$ cat src/rtl/fetch_decode_stage_pkg.sv
// Shared definitions for the IF stage: opcode values, instruction field
// positions and the run FSM state encoding.
package fetch_decode_stage_pkg;

    localparam logic [3:0] OP_SW   = 4'b0000;
    localparam logic [3:0] OP_ADD  = 4'b0001;
    localparam logic [3:0] OP_OR   = 4'b0011;
    localparam logic [3:0] OP_SUBI = 4'b0111;
    localparam logic [3:0] OP_NAND = 4'b1111;

    // Register fields are 4 bits wide; field 0 is rt/imm, 1 is rs, 2 is rd.
    localparam int FIELD_W  = 4;
    localparam int N_FIELDS = 3;
    localparam int OPC_W    = 4;

    typedef enum logic [1:0] {
        ST_IDLE  = 2'd0,
        ST_RUN   = 2'd1,
        ST_DRAIN = 2'd2,
        ST_DONE  = 2'd3
    } fds_state_e;

endpackage

$ cat src/rtl/fetch_decode_stage_if_id_reg.sv
// IF/ID pipeline register: {instr, pc, valid} with hold (stall) and
// bubble (valid cleared, payload kept) controls.
module if_id_reg
    import fetch_decode_stage_pkg::*;
#(
    parameter int IW = 16,
    parameter int AW = 8
) (
    input  logic          clk,
    input  logic          rst,
    input  logic          hold_i,
    input  logic          bubble_i,
    input  logic [IW-1:0] instr_i,
    input  logic [AW-1:0] pc_i,
    output logic [IW-1:0] instr_o,
    output logic [AW-1:0] pc_o,
    output logic          valid_o
);

    logic [IW+AW:0] data_q, data_d;

    // hold wins over bubble so a stalled bubble keeps whatever valid it had
    always_comb begin
        data_d = data_q;
        if (!hold_i) begin
            if (bubble_i) begin
                data_d[0] = 1'b0;
            end else begin
                data_d = {instr_i, pc_i, 1'b1};
            end
        end
    end

    always_ff @(posedge clk or posedge rst) begin
        if (rst) begin
            data_q <= '0;
        end else begin
            data_q <= data_d;
        end
    end

    assign instr_o = data_q[IW+AW:AW+1];
    assign pc_o    = data_q[AW:1];
    assign valid_o = data_q[0];

endmodule

$ cat src/rtl/fetch_decode_stage.sv
// IF stage: PC, run FSM and drain counter, feeding the IF/ID register and
// presenting decoded fields plus a bubble/stall request to the control unit.
module fetch_decode_stage
    import fetch_decode_stage_pkg::*;
#(
    parameter int IW       = 16,
    parameter int AW       = 8,
    parameter int PROG_LEN = 16,
    parameter int DRAIN    = 4
) (
    input  logic          clk,
    input  logic          rst,
    input  logic          start,
    input  logic          stall_in,
    output logic          im_en,
    output logic [AW-1:0] im_addr,
    input  logic [IW-1:0] im_rdata,
    output logic [AW-1:0] if_id_pc,
    output logic          if_id_valid,
    output logic [3:0]    opcode,
    output logic [3:0]    rd,
    output logic [3:0]    rs,
    output logic [3:0]    rt_imm,
    output logic          ctrl_st,
    output logic          busy,
    output logic          done
);

    localparam int             DCW        = $clog2(DRAIN + 1);
    localparam logic [AW-1:0]  LAST_PC    = AW'(PROG_LEN - 1);
    localparam logic [DCW-1:0] DRAIN_LAST = DCW'(DRAIN - 1);

    fds_state_e     state_q;
    logic [AW-1:0]  pc_q;
    logic [DCW-1:0] drain_cnt_q;
    logic           done_q;

    logic           fetching;
    logic [IW-1:0]  ifid_instr;
    logic [FIELD_W-1:0] field [N_FIELDS];

    assign fetching = (state_q == ST_RUN);
    assign busy     = (state_q == ST_RUN) || (state_q == ST_DRAIN);

    // The last fetch parks the PC at LAST_PC so it never wraps, even when
    // PROG_LEN fills the whole address space.
    always_ff @(posedge clk or posedge rst) begin
        if (rst) begin
            state_q     <= ST_IDLE;
            pc_q        <= '0;
            drain_cnt_q <= '0;
            done_q      <= 1'b0;
        end else begin
            case (state_q)
                ST_IDLE, ST_DONE: begin
                    if (start) begin
                        state_q <= ST_RUN;
                        pc_q    <= '0;
                        done_q  <= 1'b0;
                    end
                end
                ST_RUN: begin
                    if (!stall_in) begin
                        if (pc_q == LAST_PC) begin
                            state_q     <= ST_DRAIN;
                            drain_cnt_q <= '0;
                        end else begin
                            pc_q <= pc_q + AW'(1);
                        end
                    end
                end
                ST_DRAIN: begin
                    if (!stall_in) begin
                        if (drain_cnt_q == DRAIN_LAST) begin
                            state_q <= ST_DONE;
                            done_q  <= 1'b1;
                        end else begin
                            drain_cnt_q <= drain_cnt_q + DCW'(1);
                        end
                    end
                end
                default: state_q <= ST_IDLE;
            endcase
        end
    end

    if_id_reg #(
        .IW (IW),
        .AW (AW)
    ) u_if_id (
        .clk      (clk),
        .rst      (rst),
        .hold_i   (stall_in & busy),
        .bubble_i (~fetching),
        .instr_i  (im_rdata),
        .pc_i     (pc_q),
        .instr_o  (ifid_instr),
        .pc_o     (if_id_pc),
        .valid_o  (if_id_valid)
    );

    genvar gi;
    generate
        for (gi = 0; gi < N_FIELDS; gi++) begin : g_field
            assign field[gi] = ifid_instr[gi*FIELD_W +: FIELD_W];
        end
    endgenerate

    assign opcode  = ifid_instr[IW-1 -: OPC_W];
    assign rd      = field[2];
    assign rs      = field[1];
    assign rt_imm  = field[0];
    assign im_en   = fetching;
    assign im_addr = pc_q;
    assign done    = done_q;
    assign ctrl_st = stall_in | ~if_id_valid;

endmodule

$ cat config.mk
export PLATFORM = ihp-sg13g2
export DESIGN_NAME = fetch_decode_stage
export DESIGN_NICKNAME = d
export VERILOG_FILES = /design/src/rtl/fetch_decode_stage_pkg.sv /design/src/rtl/fetch_decode_stage_if_id_reg.sv /design/src/rtl/fetch_decode_stage.sv
export SDC_FILE = /design/constraint.sdc
export NUM_CORES = 1
export LEC_CHECK = 0
export BUFFER_PORTS_ARGS = -buffer_cell sg13g2_buf_2
export CAP_MARGIN = 20
export CORE_MARGIN = 22
export CORE_UTILIZATION = 35
export DETAILED_ROUTE_END_ITERATION = 10
export SETUP_SLACK_MARGIN = 0.3
export SYNTH_ARGS = -nofsm -noshare
export SYNTH_HDL_FRONTEND = slang
export SYNTH_HIERARCHICAL = 1
export SYNTH_SLANG_ARGS = --single-unit
$ cat constraint.sdc
create_clock -name clk -period 2.35 [get_ports clk]
set_clock_uncertainty 0.05 [all_clocks]
set_input_delay 0.235 -clock clk [delete_from_list [all_inputs] [get_ports clk]]
set_output_delay 0.235 -clock clk [all_outputs]
set_load 0.02 [all_outputs]
$ cat ihp-sg13g2_excerpts/config.mk
# Some lines of ihp-sg13g2/config.mk
# A value set with ?= is a default, which the design's own settings replace.
export DONT_USE_CELLS += \
sg13g2_lgcp_1 \
sg13g2_sighold \
sg13g2_slgcp_1 \
sg13g2_dfrbp_2
export IO_PLACER_V ?= Metal2
export IO_PLACER_H ?= Metal3
export CORE_MARGIN ?= 17.5
export PLACE_DENSITY ?= 0.65
export MIN_ROUTING_LAYER    ?= Metal2
export MAX_ROUTING_LAYER    ?= Metal5
$ cat ihp-sg13g2_excerpts/tech.lef
# Some lines of ihp-sg13g2/lef/sg13g2_tech.lef
LAYER Metal1
  TYPE ROUTING ;
  DIRECTION HORIZONTAL ;
  PITCH 0.42 ;
  WIDTH 0.16 ;
END Metal1
LAYER Metal2
  TYPE ROUTING ;
  DIRECTION VERTICAL ;
  PITCH 0.48 ;
  WIDTH 0.20 ;
END Metal2
LAYER Metal3
  TYPE ROUTING ;
  DIRECTION HORIZONTAL ;
  PITCH 0.42 ;
  WIDTH 0.20 ;
END Metal3
LAYER Metal4
  TYPE ROUTING ;
  DIRECTION VERTICAL ;
  PITCH 0.48 ;
  WIDTH 0.20 ;
END Metal4
LAYER Metal5
  TYPE ROUTING ;
  DIRECTION HORIZONTAL ;
  PITCH 0.42 ;
  WIDTH 0.20 ;
END Metal5
# Some lines of ihp-sg13g2/lef/sg13g2_stdcell.lef
SITE CoreSite
  CLASS CORE ;
  SIZE 0.48 BY 3.78 ;
END CoreSite
$ cat ihp-sg13g2_excerpts/setRC.tcl
# Some lines of ihp-sg13g2/setRC.tcl
# kohm/um and pF/um, for estimates until the routed wires are extracted.
set_layer_rc -layer Metal2 -resistance 2.53519E-03 -capacitance 1.69121E-04
set_layer_rc -layer Metal3 -resistance 1.54329E-03 -capacitance 1.82832E-04
set_layer_rc -layer Metal4 -resistance 6.31424E-04 -capacitance 1.66454E-04
set_layer_rc -layer Metal5 -resistance 6.84051E-04 -capacitance 8.57431E-05
set_wire_rc -signal -resistance 2.07259E-03 -capacitance 1.73072E-04
set_wire_rc -clock -resistance 2.48603E-03 -capacitance 1.44812E-04
$ cat ihp-sg13g2_excerpts/cells.lib
/* Parts of the Liberty data used for synthesis and timing (excerpt, values as in the source). It
   holds, for a selection of cell families, the type with the most total area after synthesis of the
   first run. It also covers part of the worst setup path after synthesis of the first run. Delay
   tables are given for some arcs of that path, cut to the rows and columns near its slews and
   loads. Of an arc's conditions, only those that set its delay on the path are kept. Everything
   else is left out. */
/* ihp-sg13g2/lib/sg13g2_stdcell_typ_1p20V_25C.lib */
library (sg13g2_stdcell_typ_1p20V_25C) {
  delay_model : table_lookup;
  capacitive_load_unit (1,pf);
  leakage_power_unit : "1pW";
  time_unit : "1ns";
  voltage_unit : "1V";
  nom_temperature : 25;
  nom_voltage : 1.2;
  operating_conditions (sg13g2_stdcell_typ_1p20V_25C) {
    process : 1;
    temperature : 25;
    voltage : 1.2;
  }
  lu_table_template (TIMING_DELAY_7x7ds1) {
    variable_1 : input_net_transition;
    variable_2 : total_output_net_capacitance;
  }
  cell (sg13g2_a21oi_1) {
    area : 9.072;
    cell_leakage_power : 114.477;
    pin (Y) {
      direction : "output";
      function : "!((A1*A2)+B1)";
    }
    pin (A1) {
      direction : "input";
      capacitance : 0.00301392;
      rise_capacitance : 0.00298592;
      fall_capacitance : 0.00304192;
    }
    pin (A2) {
      direction : "input";
      capacitance : 0.00304949;
      rise_capacitance : 0.00309582;
      fall_capacitance : 0.00300316;
    }
    pin (B1) {
      direction : "input";
      capacitance : 0.00287829;
      rise_capacitance : 0.0029488;
      fall_capacitance : 0.00280779;
    }
  }
  cell (sg13g2_buf_4) {
    area : 14.5152;
    pin (X) {
      direction : "output";
      function : "A";
      timing () {
        related_pin : "A";
        timing_sense : positive_unate;
        timing_type : combinational;
        cell_fall (TIMING_DELAY_7x7ds1) {
          index_1 ("0.0186, 0.0966, 0.174");
          index_2 ("0.001, 0.0936");
          values ( \
            "0.0624446, 0.126646", \
            "0.0998451, 0.165055", \
            "0.124525, 0.191821" \
          );
        }
      }
    }
    pin (A) {
      direction : "input";
      capacitance : 0.00370215;
      rise_capacitance : 0.0038592;
      fall_capacitance : 0.00354511;
    }
  }
  cell (sg13g2_buf_8) {
    area : 23.5872;
    pin (X) {
      direction : "output";
      function : "A";
      timing () {
        related_pin : "A";
        timing_sense : positive_unate;
        timing_type : combinational;
        cell_rise (TIMING_DELAY_7x7ds1) {
          index_1 ("0.174, 0.3294");
          index_2 ("0.001, 0.1872");
          values ( \
            "0.118276, 0.194256", \
            "0.153844, 0.234287" \
          );
        }
      }
    }
    pin (A) {
      direction : "input";
      capacitance : 0.00856578;
      rise_capacitance : 0.00870885;
      fall_capacitance : 0.00842272;
    }
  }
  cell (sg13g2_dfrbpq_1) {
    area : 48.9888;
    cell_leakage_power : 510.516;
    pin (Q) {
      direction : "output";
      function : "IQ";
    }
    pin (CLK) {
      direction : "input";
      capacitance : 0.00276968;
      rise_capacitance : 0.00296935;
      fall_capacitance : 0.00253673;
    }
    pin (D) {
      direction : "input";
      capacitance : 0.00141962;
      rise_capacitance : 0.00140953;
      fall_capacitance : 0.00142972;
    }
    pin (RESET_B) {
      direction : "input";
      capacitance : 0.00508666;
      rise_capacitance : 0.00509659;
      fall_capacitance : 0.00507838;
    }
    ff (IQ,IQN) {
      clear : "RESET_B'";
      clocked_on : "CLK";
      next_state : "D";
    }
  }
  cell (sg13g2_inv_1) {
    area : 5.4432;
    pin (Y) {
      direction : "output";
      function : "!(A)";
      timing () {
        related_pin : "A";
        timing_sense : negative_unate;
        timing_type : combinational;
        cell_rise (TIMING_DELAY_7x7ds1) {
          index_1 ("0.0186, 0.0966, 0.174");
          index_2 ("0.001, 0.0234");
          values ( \
            "0.0205647, 0.0848969", \
            "0.0398334, 0.127379", \
            "0.0494593, 0.16103" \
          );
        }
      }
    }
    pin (A) {
      direction : "input";
      capacitance : 0.00286745;
      rise_capacitance : 0.0029192;
      fall_capacitance : 0.00281571;
    }
  }
  cell (sg13g2_mux2_1) {
    area : 18.144;
    cell_leakage_power : 246.339;
    pin (X) {
      direction : "output";
      function : "(!S*A0)+(S*A1)";
      timing () {
        related_pin : "S";
        timing_sense : negative_unate;
        timing_type : combinational;
        when : "(A0 * !A1)";
        cell_fall (TIMING_DELAY_7x7ds1) {
          index_1 ("0.0186, 0.0966");
          index_2 ("0.001, 0.0234");
          values ( \
            "0.138607, 0.204684", \
            "0.171992, 0.237997" \
          );
        }
      }
    }
    pin (A0) {
      direction : "input";
      capacitance : 0.00278055;
      rise_capacitance : 0.00282301;
      fall_capacitance : 0.00273808;
    }
    pin (A1) {
      direction : "input";
      capacitance : 0.00288461;
      rise_capacitance : 0.0029269;
      fall_capacitance : 0.00284232;
    }
    pin (S) {
      direction : "input";
      capacitance : 0.00505031;
      rise_capacitance : 0.00509659;
      fall_capacitance : 0.00500403;
    }
  }
  cell (sg13g2_nor2_1) {
    area : 7.2576;
    cell_leakage_power : 82.9235;
    pin (Y) {
      direction : "output";
      function : "!(A+B)";
      timing () {
        related_pin : "A";
        timing_sense : negative_unate;
        timing_type : combinational;
        cell_fall (TIMING_DELAY_7x7ds1) {
          index_1 ("0.0186, 0.0966");
          index_2 ("0.001, 0.0234");
          values ( \
            "0.025147, 0.0766595", \
            "0.0514367, 0.123247" \
          );
        }
      }
    }
    pin (A) {
      direction : "input";
      capacitance : 0.00304068;
      rise_capacitance : 0.00301218;
      fall_capacitance : 0.00306918;
    }
    pin (B) {
      direction : "input";
      capacitance : 0.00291906;
      rise_capacitance : 0.00299277;
      fall_capacitance : 0.00284534;
    }
  }
  cell (sg13g2_nor2_2) {
    area : 10.8864;
    pin (Y) {
      direction : "output";
      function : "!(A+B)";
      timing () {
        related_pin : "B";
        timing_sense : negative_unate;
        timing_type : combinational;
        cell_rise (TIMING_DELAY_7x7ds1) {
          index_1 ("0.0186, 0.0966");
          index_2 ("0.039, 0.0648");
          values ( \
            "0.144975, 0.219761", \
            "0.179925, 0.255235" \
          );
        }
      }
    }
    pin (A) {
      direction : "input";
      capacitance : 0.00580332;
      rise_capacitance : 0.0057576;
      fall_capacitance : 0.00584904;
    }
    pin (B) {
      direction : "input";
      capacitance : 0.00560432;
      rise_capacitance : 0.00575112;
      fall_capacitance : 0.00545751;
    }
  }
  cell (sg13g2_o21ai_1) {
    area : 9.072;
    cell_leakage_power : 126.64;
    pin (Y) {
      direction : "output";
      function : "!((A1+A2)*B1)";
    }
    pin (A1) {
      direction : "input";
      capacitance : 0.00337155;
      rise_capacitance : 0.00346418;
      fall_capacitance : 0.00327892;
    }
    pin (A2) {
      direction : "input";
      capacitance : 0.0033406;
      rise_capacitance : 0.00352754;
      fall_capacitance : 0.00315366;
    }
    pin (B1) {
      direction : "input";
      capacitance : 0.00320963;
      rise_capacitance : 0.00329962;
      fall_capacitance : 0.00311964;
    }
  }
}
== Word level (Yosys, flattened, before mapping) ==
Index checks and enable logic that the tools add are counted.
Storage, ports and cells
  output and inout bits: 37
  logic and storage cells: 55
  input port bits: 20
  register bits: 39
Operators by class
  bitwise operators: 4
  muxes and demuxes: 20
  add/subtract/negate cells: 2
  reductions and logical operators: 11
  eq/ne operators: 12
Operator list (count)
  $mux 8: 3
  $pmux 8 s2: 1
  $mux 3: 4
  $mux 2: 5
  $ne 2x2->1 const B: 5
  $reduce_and 5->1: 2
  $add 8x1->8 const B: 1
  $eq 8x4->1 const B: 1
  $reduce_and 4->1: 2
  $pmux 2 s3: 1
  $pmux 3 s2: 1
  $reduce_bool 2->1: 3
  $eq 2x2->1 const B: 2
  $mux 1: 4
  $ne 2x1->1 const B: 2
  $add 3x1->3 const B: 1
  $eq 3x2->1 const B: 1
  $eq 2x1->1 const B: 1
  $logic_not 2->1: 1
  $not 1->1: 2
  $pmux 1 s2: 1
  $reduce_and 2->1: 1
  $reduce_or 2->1: 1
  $and 1x1->1: 1
  2 further kinds: 2

== Longest topological paths before layout ==
Gate-level depths: netlist of the first run.
  depth after elaboration: 5
  mapped depth: 6
  depth with buffers taken out: 5

== By module ==
Netlist of the first run, hierarchy kept.
Modules (own cells, without submodules)
  if_id_reg: area each 1745.5 um2, times used 1, cells each 54
  fetch_decode_stage: area each 1402.5 um2, times used 1, cells each 91

== Worst setup path after synthesis of the first run ==
OpenSTA, ideal clock, no wires.
  kind: input to register
  start: input stall_in
  end: register u_if_id.data_q[1]
  library setup time: 0.123 ns
  slack: 1.280 ns
  data required time: 2.177 ns
  stages on the path: 6
  arrival time: 0.897 ns
  cells stage by stage: buf_4 > inv_1 > nor2_1 > nor2_2 > buf_8 > mux2_1
On the way
  word-level cells in the longest chain between the ends: 3
Ends and longest elaborated chain
  start: declaration: line fetch_decode_stage.sv:14  | input logic stall_in,
  $and 1x1->1: line fetch_decode_stage.sv:93  | .hold_i (stall_in & busy),
  $not 1->1 (no source line)
  $reduce_and 2->1 (no source line)
  end signal: assignment: line fetch_decode_stage_if_id_reg.sv:38  | data_q <= data_d;
  end: declaration: line fetch_decode_stage_if_id_reg.sv:20  | logic [IW+AW:0] data_q, data_d;
Every way passes these cells.
A chain may end at the register's enable or synchronous reset.

== Worst setup path after layout of the first run ==
  start: register state_q[0]
  end: register u_if_id.data_q[19]
On the way
  word-level cells in the longest chain between the ends: 5
  elaborated cells between the ends (all ways): 6
  those cells by class: eq/ne (2); bitwise (2); reduce/logical (2)
Ends and longest elaborated chain
  start: declaration: line fetch_decode_stage.sv:33  | fds_state_e state_q;
  start signal: assignment: line fetch_decode_stage.sv:49  | state_q <= ST_IDLE;
  start signal: assignment: line fetch_decode_stage.sv:57  | state_q <= ST_RUN;
  start signal: assignment: line fetch_decode_stage.sv:65  | state_q <= ST_DRAIN;
  $eq 2x1->1 / $eq 2x2->1 (equally long branches): line fetch_decode_stage.sv:42, fetch_decode_stage.sv:43
  $logic_or 1x1->1: line fetch_decode_stage.sv:43  | assign busy = (state_q == ST_RUN) || (state_q == ST_DRAIN);
  $and 1x1->1: line fetch_decode_stage.sv:93
  $not 1->1 (no source line)
  $reduce_and 2->1 (no source line) *
Every way passes the cells marked *; elsewhere a longest branch is shown, timed or not.

== The excerpt's cells in the synthesized netlist of the first run ==
Instances and area
  dfrbpq_1: count 39, area of all instances 1910.6 um2
  mux2_1: count 21, area of all instances 381.0 um2
  o21ai_1: count 10, area of all instances 90.7 um2
  nor2_1: count 12, area of all instances 87.1 um2
  a21oi_1: count 8, area of all instances 72.6 um2
  inv_1: count 9, area of all instances 49.0 um2
  buf_8: count 2, area of all instances 47.2 um2
  buf_4: count 2, area of all instances 29.0 um2
  nor2_2: count 1, area of all instances 10.9 um2
  types not in the excerpt (18): count 41, area of all instances 469.9 um2
  total: count 145, area of all instances 3148.0 um2

== Worst setup path after synthesis of the first run, arc by arc ==
OpenSTA, ideal clock, no wires.
Launch
  kind: input to register
  input arrival: 0.2350 ns
Arc by arc
  buf_4: timing arc A -> X, edge in and out fall -> fall, slew at the input 0.0000 ns, fanout 9, output load 0.0258 pF, cell delay 0.0706 ns
  inv_1: timing arc A -> Y, edge in and out fall -> rise, slew at the input 0.0338 ns, fanout 5, output load 0.0141 pF, cell delay 0.0647 ns
  nor2_1: timing arc A -> Y, edge in and out rise -> fall, slew at the input 0.0668 ns, fanout 2, output load 0.0082 pF, cell delay 0.0620 ns
  nor2_2: timing arc B -> Y, edge in and out fall -> rise, slew at the input 0.0493 ns, fanout 7, output load 0.0429 pF, cell delay 0.1699 ns
  buf_8: timing arc A -> X, edge in and out rise -> rise, slew at the input 0.1938 ns, fanout 10, output load 0.0510 pF, cell delay 0.1434 ns
  mux2_1: timing arc S -> X, edge in and out rise -> fall, slew at the input 0.0457 ns, fanout 1, output load 0.0014 pF, cell delay 0.1515 ns
At the end point
  arrival time: 0.8972 ns
  data required time: 2.1772 ns
  slack: 1.2800 ns

==> flow_summary.json, run 1 <==
{
  "rsz0062_at_grt": "false",
  "finalCritPeriodShare": 0.573,
  "internal_power_mw": 1.76,
  "cts_buffers": 9,
  "status": "completed",
  "clock_latency_ns": 0.22,
  "cts.path.max_buffers": 2,
  "syn_to_final_growth_pct": 20.1,
  "final_nets": 237,
  "htree_levels": 3,
  "ant_nets": 0,
  "ys_ff_latch": 39,
  "fp.dieArea_um2": 19300,
  "syn_inst": 145,
  "setup_viol_count_final": 0,
  "cts_num_sinks": 39,
  "die_y_um": 139,
  "io_pins": 57,
  "slew_headroom": 0.908,
  "clk_pin_slew_ns": 0.04,
  "max_slew.worst_pin.slew_ns": 0.231,
  "p_comb_frac": 0.312,
  "fillers": 536,
  "wirelength_mm": 6.00,
  "leakage_nw": 318,
  "cts_setup_buffers": 0,
  "globalRouteTotalUtil": 0.0440,
  "die_x_um": 139,
  "routed_via_density": 5.73,
  "cp_top_family": "simple AND/OR/NAND/NOR gates",
  "cts_hold_buf": 0,
  "ys_types": 27,
  "start_util": 0.367,
  "synth_area_um2": 3150,
  "antenna_found_initial": 0,
  "cts_root_buf": "buf_4",
  "rows": 24,
  "drv_cap": 0,
  "critPathKind": "reg2reg",
  "period_needed_ns": 1.35,
  "clkPwrFrac": 0.117,
  "power_density_nw_per_um2": 636,
  "n_tap_cell": 0,
  "pwr-share-seq": 0.571,
  "vdd_drop_max_uv": 2930,
  "avgSynthCellArea_um2": 21.7,
  "finalMaxSlewViolations": 0,
  "ys_seq_area_frac": 0.607,
  "register_area_um2": 1910,
  "drive_gt1_frac": 0.343,
  "gp_congestion": 0.561,
  "cp_cell_sequence": "xnor2_1 > nor2_1 > nor2_2 > buf_1 > mux2_1",
  "cts_tree": "built",
  "cts_resized": 0,
  "grt_max_degree": 9,
  "slowest_delay_ns": 0.26,
  "synth_nets": 165,
  "firstDrtPassIters": 4,
  "start_kind": "flip-flop",
  "netSwitchingFraction": 0.269,
  "drv_fanout": 0,
  "end_kind": "flip-flop",
  "core_um2": 8580,
  "cp_num_buf_inv": 1,
  "grt_pass1_wl_mm": 9.22,
  "hpwl_mm": 4.82,
  "diodes": 0,
  "fmax_ghz": 0.742,
  "min_path_type": "in2reg",
  "critPathRequiredTime_ns": 2.41,
  "layout_setup_ws_ns": 1.00,
  "dp_slack_ns": 0.981,
  "vias": 1238,
  "layout_commonest_cell": "buf_2",
  "multiInputGateArea_um2": 1100,
  "io_buffer_count": 56,
  "drc_errors": 0,
  "layout_common_cells": "buf_2, dfrbpq_1, mux2_1, nor2_1",
  "grt_overflow": 0,
  "final.setup.tns_ns": 0,
  "p_sw_uw": 647,
  "final_hold_viol_count": 0,
  "grt_pass1_vias": 1334,
  "arrival_ns": 1.40,
  "drtIter0Drc": 46,
  "r2r_slack_ns": 1.00,
  "cp_slowest_cell": "buf_1",
  "wl_per_cell_um": 27.8,
  "path_max_fanout": 8,
  "yosysWarnings": 4
}
[cell type report]
cell class / count / area share
Clock inverter: 1 / 0.00144
Clock buffer: 9 / 0.0345
Timing Repair Buffer: 65 / 0.152
Sequential cell: 39 / 0.505
Multi-Input combinational cell: 92 / 0.291
Inverter: 10 / 0.0158
[cells by family (layout without fill, tap and decap cells)]
family,after synthesis,count (layout),synth area share
AND/OR/NAND/NOR,44,44,0.127
flip-flops,39,39,0.607
multiplexers,26,26,0.153
AO/OA/AOI/OAI,19,19,0.0559
buffers and inverters,14,85,0.0432
XOR/XNOR,3,3,0.0138
[path summary, 6_finish.rpt]
check	from	to	cells after the start
setup / recovery	state_q[0]	u_if_id/data_q[19]	5
hold / removal	im_rdata[2]	u_if_id/data_q[11]	2
setup reg to reg	state_q[0]	u_if_id/data_q[19]	5
hold reg to reg	drain_cnt_q[2]	drain_cnt_q[2]	2
max in group asynchronous	rst	u_if_id/data_q[16]	4
min in group asynchronous	rst	u_if_id/data_q[2]	2
[routing by layer]
metal	global-route usage	vias to the layer above	wire (µm)
Metal3	0.0770	15	2960
Metal1	-	668	-
Metal2	0.102	555	3010
Metal5	0	-	0
Metal4	0	0	41
[Yosys cell counts]
cell,number,area [µm²]
nand3_1,1,9.07
mux2_2,5,99.8
nor3_1,4,36.3
buf_8,2,47.2
a21oi_1,8,72.6
mux2_1,21,381
buf_4,2,29.0
nand2b_2,1,14.5
nand3b_1,1,12.7
and4_1,1,14.5
dfrbpq_1,39,1910
nand2b_1,5,45.4
inv_4,1,10.9
or4_2,1,16.3
nor2b_1,3,27.2
inv_1,9,49.0
nand4_1,1,10.9
nor2_2,1,10.9
nand2_1,6,43.5
and2_1,3,27.2
o21ai_1,10,90.7
nor2_1,12,87.1
xnor2_1,3,43.5
nor4_1,1,10.9
a21o_1,1,12.7
and3_1,2,25.4
or2_1,1,9.07
[power by group through the flow]
stage / Clock (mW) / Sequential [mW] / Combinational, mW
6_report: 0.283 / 1.37 / 0.750
3_5_place_dp: 0 / 1.39 / 0.764
3_3_place_gp: 0 / 1.39 / 0.754
4_1_cts: 0.291 / 1.38 / 0.768
5_1_grt: 0.314 / 1.40 / 0.812
2_1_floorplan: 0 / 1.50 / 0.373
[per-stage QoR]
stage	power, mW	cell area [µm²]	instances	hold WS, ns	utilization
floorplan	1.87	3150	145	0.218	-
global placement	2.14	3650	206	0.228	0.425
detailed placement	2.15	3650	206	0.236	0.425
CTS	2.44	3780	216	0.139	0.441
global route	2.53	3780	216	0.130	0.441
finish	2.41	3780	216	0.151	0.441
[sequential cells by signal (all words and copies together), names as in the netlist]
name	flops
drain_cnt_q	3
state_q	2
im_addr	8
u_if_id/data_q	25
done	1
(Power assumes the default switching activity.)
==> run 2, diff against run 1 <==
==> constraint.sdc (replaced) <==
create_clock -name clk -period 1.35 [get_ports clk]
set_clock_uncertainty 0.05 [all_clocks]
set_input_delay 0.135 -clock clk [delete_from_list [all_inputs] [get_ports clk]]
set_output_delay 0.135 -clock clk [all_outputs]
set_load 0.02 [all_outputs]
==> run 2 against run 1 <==
Compared with the run above:
- clock power is 98% higher
- sequential share of layout area is 3.3 points lower
- sequential power increased by 73%
- first-iteration DRC count is 6.5% higher
- worst hold slack got worse by 0.11 ns
- via count up 3.0%
- register-to-register slack worse by 0.72 ns
- core utilization grew 3.2 points
- cell count grew 12%
- critical endpoint is now im_addr[7]
- largest power group unchanged
==> flow_summary.json, run 2 (synthesis gave the netlist of run 1 again) <==
{
  "die_x_um": 139,
  "critPathRequiredTime_ns": 1.41,
  "grt_pass1_vias": 1336,
  "final_hold_viol_count": 0,
  "slew_headroom": 0.915,
  "start_kind": "flip-flop",
  "rows": 24,
  "cts_hold_buf": 0,
  "cts_num_sinks": 39,
  "vias": 1275,
  "layout_commonest_cell": "buf_2",
  "grt_overflow": 0,
  "place_inst": 208,
  "globalRouteTotalUtil": 0.0448,
  "max_slew.worst_pin.slew_ns": 0.212,
  "dp_slack_ns": 0.205,
  "ant_nets": 0,
  "gp_congestion": 0.571,
  "final.setup.tns_ns": 0,
  "fmax_ghz": 0.935,
  "drc_errors": 0,
  "cp_top_family": "simple AND/OR/NAND/NOR gates",
  "fillers": 519,
  "finalMaxSlewViolations": 0,
  "r2r_slack_ns": 0.28,
  "syn_to_final_growth_pct": 28.9,
  "leakage_nw": 303,
  "fin_cells": 241,
  "cts.path.max_buffers": 2,
  "power_density_nw_per_um2": 1090,
  "htree_levels": 3,
  "firstDrtPassIters": 4,
  "path_max_fanout": 6,
  "clk_pin_slew_ns": 0.04,
  "cp_cell_sequence": "nand4_1 > buf_2 > nor4_1 > xnor2_1 > nor2_1",
  "io_buffer_count": 56,
  "final_nets": 256,
  "core_um2": 8580,
  "diodes": 0,
  "wirelength_mm": 6.20,
  "top_register": "u_if_id/data_q",
  "finalCritPeriodShare": 0.793,
  "reg2regPathDepth": 5,
  "rsz0062_at_grt": "true",
  "wl_per_cell_um": 25.7,
  "drtIter0Drc": 49,
  "r2r_end": "im_addr[7]",
  "end_kind": "flip-flop",
  "arrival_ns": 1.13,
  "critPathKind": "reg2reg",
  "antenna_found_initial": 0,
  "hold_path_startpoint": "im_rdata[11]",
  "rr_startpoint": "im_addr[3]",
  "whs_path_depth": 2,
  "period_needed_ns": 1.07,
  "cts_root_buf": "buf_4",
  "n_tap_cell": 0,
  "cts_buffers": 9,
  "cp_num_buf_inv": 1,
  "grt_pass1_wl_mm": 9.17,
  "hold_path_end": "u_if_id/data_q[20]",
  "setup_viol_count_final": 0,
  "die_y_um": 139,
  "start_util": 0.367,
  "status": "completed",
  "largest_reg_flops": 25,
  "drv_cap": 0,
  "layout_common_cells": "buf_2, dfrbpq_1, buf_1, mux2_1",
  "fp.dieArea_um2": 19300,
  "drive_gt1_frac": 0.382,
  "drv_fanout": 0,
  "hpwl_mm": 4.85,
  "register_area_um2": 1920,
  "routed_via_density": 5.29,
  "min_path_type": "in2reg",
  "io_pins": 57,
  "multiInputGateArea_um2": 1120,
  "layout_setup_ws_ns": 0.280,
  "vdd_drop_max_uv": 5420,
  "clock_latency_ns": 0.23,
  "slowest_delay_ns": 0.24,
  "cts_tree": "built",
  "grt_max_degree": 9,
  "cp_slowest_cell": "dfrbpq_1"
}
## run 2: cell count changes in the layout (fill, tap and decap cells not counted), sizes merged
cell,change
buf,+25
## run 2: where the power goes
| part | switching [mW] | internal (mW) | total (mW) |
|---|---|---|---|
| Clock | 0.263 | 0.296 | 0.559 |
| Combinational | 0.725 | 0.770 | 1.50 |
| Sequential | 0.193 | 2.18 | 2.37 |
## run 2: routing by layer
layer	global-route usage	vias up	wire [µm]
Metal5	0	-	0
Metal4	0	0	30
Metal3	0.0754	12	2980
Metal2	0.107	549	3190
Metal1	-	714	-
## run 2: worst max-delay path by stage
stage	depth (start not counted)	startpoint	end
5_1_grt	5	im_addr[3]	im_addr[7]
3_5_place_dp	5	state_q[0]	u_if_id/data_q[3]
4_1_cts	4	im_addr[5]	state_q[1]
3_3_place_gp	5	state_q[0]	u_if_id/data_q[3]
6_report	5	im_addr[3]	im_addr[7]
2_1_floorplan	5	state_q[0]	u_if_id/data_q[1]
## run 2: repair_timing
action,CTS,global route
resized for setup,10,10
endpoints found under the setup margin,29,34
pin swaps,1,5
endpoints found under the hold margin,0,0
setup buffers,2,15
gates cloned,0,0
## run 2: layout make-up
class,instances,area share
timing repair buffer,84,0.194
sequential,39,0.472
multi-input combinational,92,0.275
inverter,10,0.0148
clock buffer,15,0.0429
clock inverter,1,0.00134
## run 2: metrics by stage
step | power [mW] | hold WS, ns | utilization | area [µm²]
after floorplan | 3.25 | 0.214 | - | 3150
after global placement | 3.74 | 0.232 | 0.427 | 3660
after detailed placement | 3.75 | 0.224 | 0.427 | 3660
after CTS | 4.37 | 0.0383 | 0.454 | 3900
after global routing | 4.65 | 0.0185 | 0.473 | 4060
final | 4.43 | 0.0427 | 0.473 | 4060
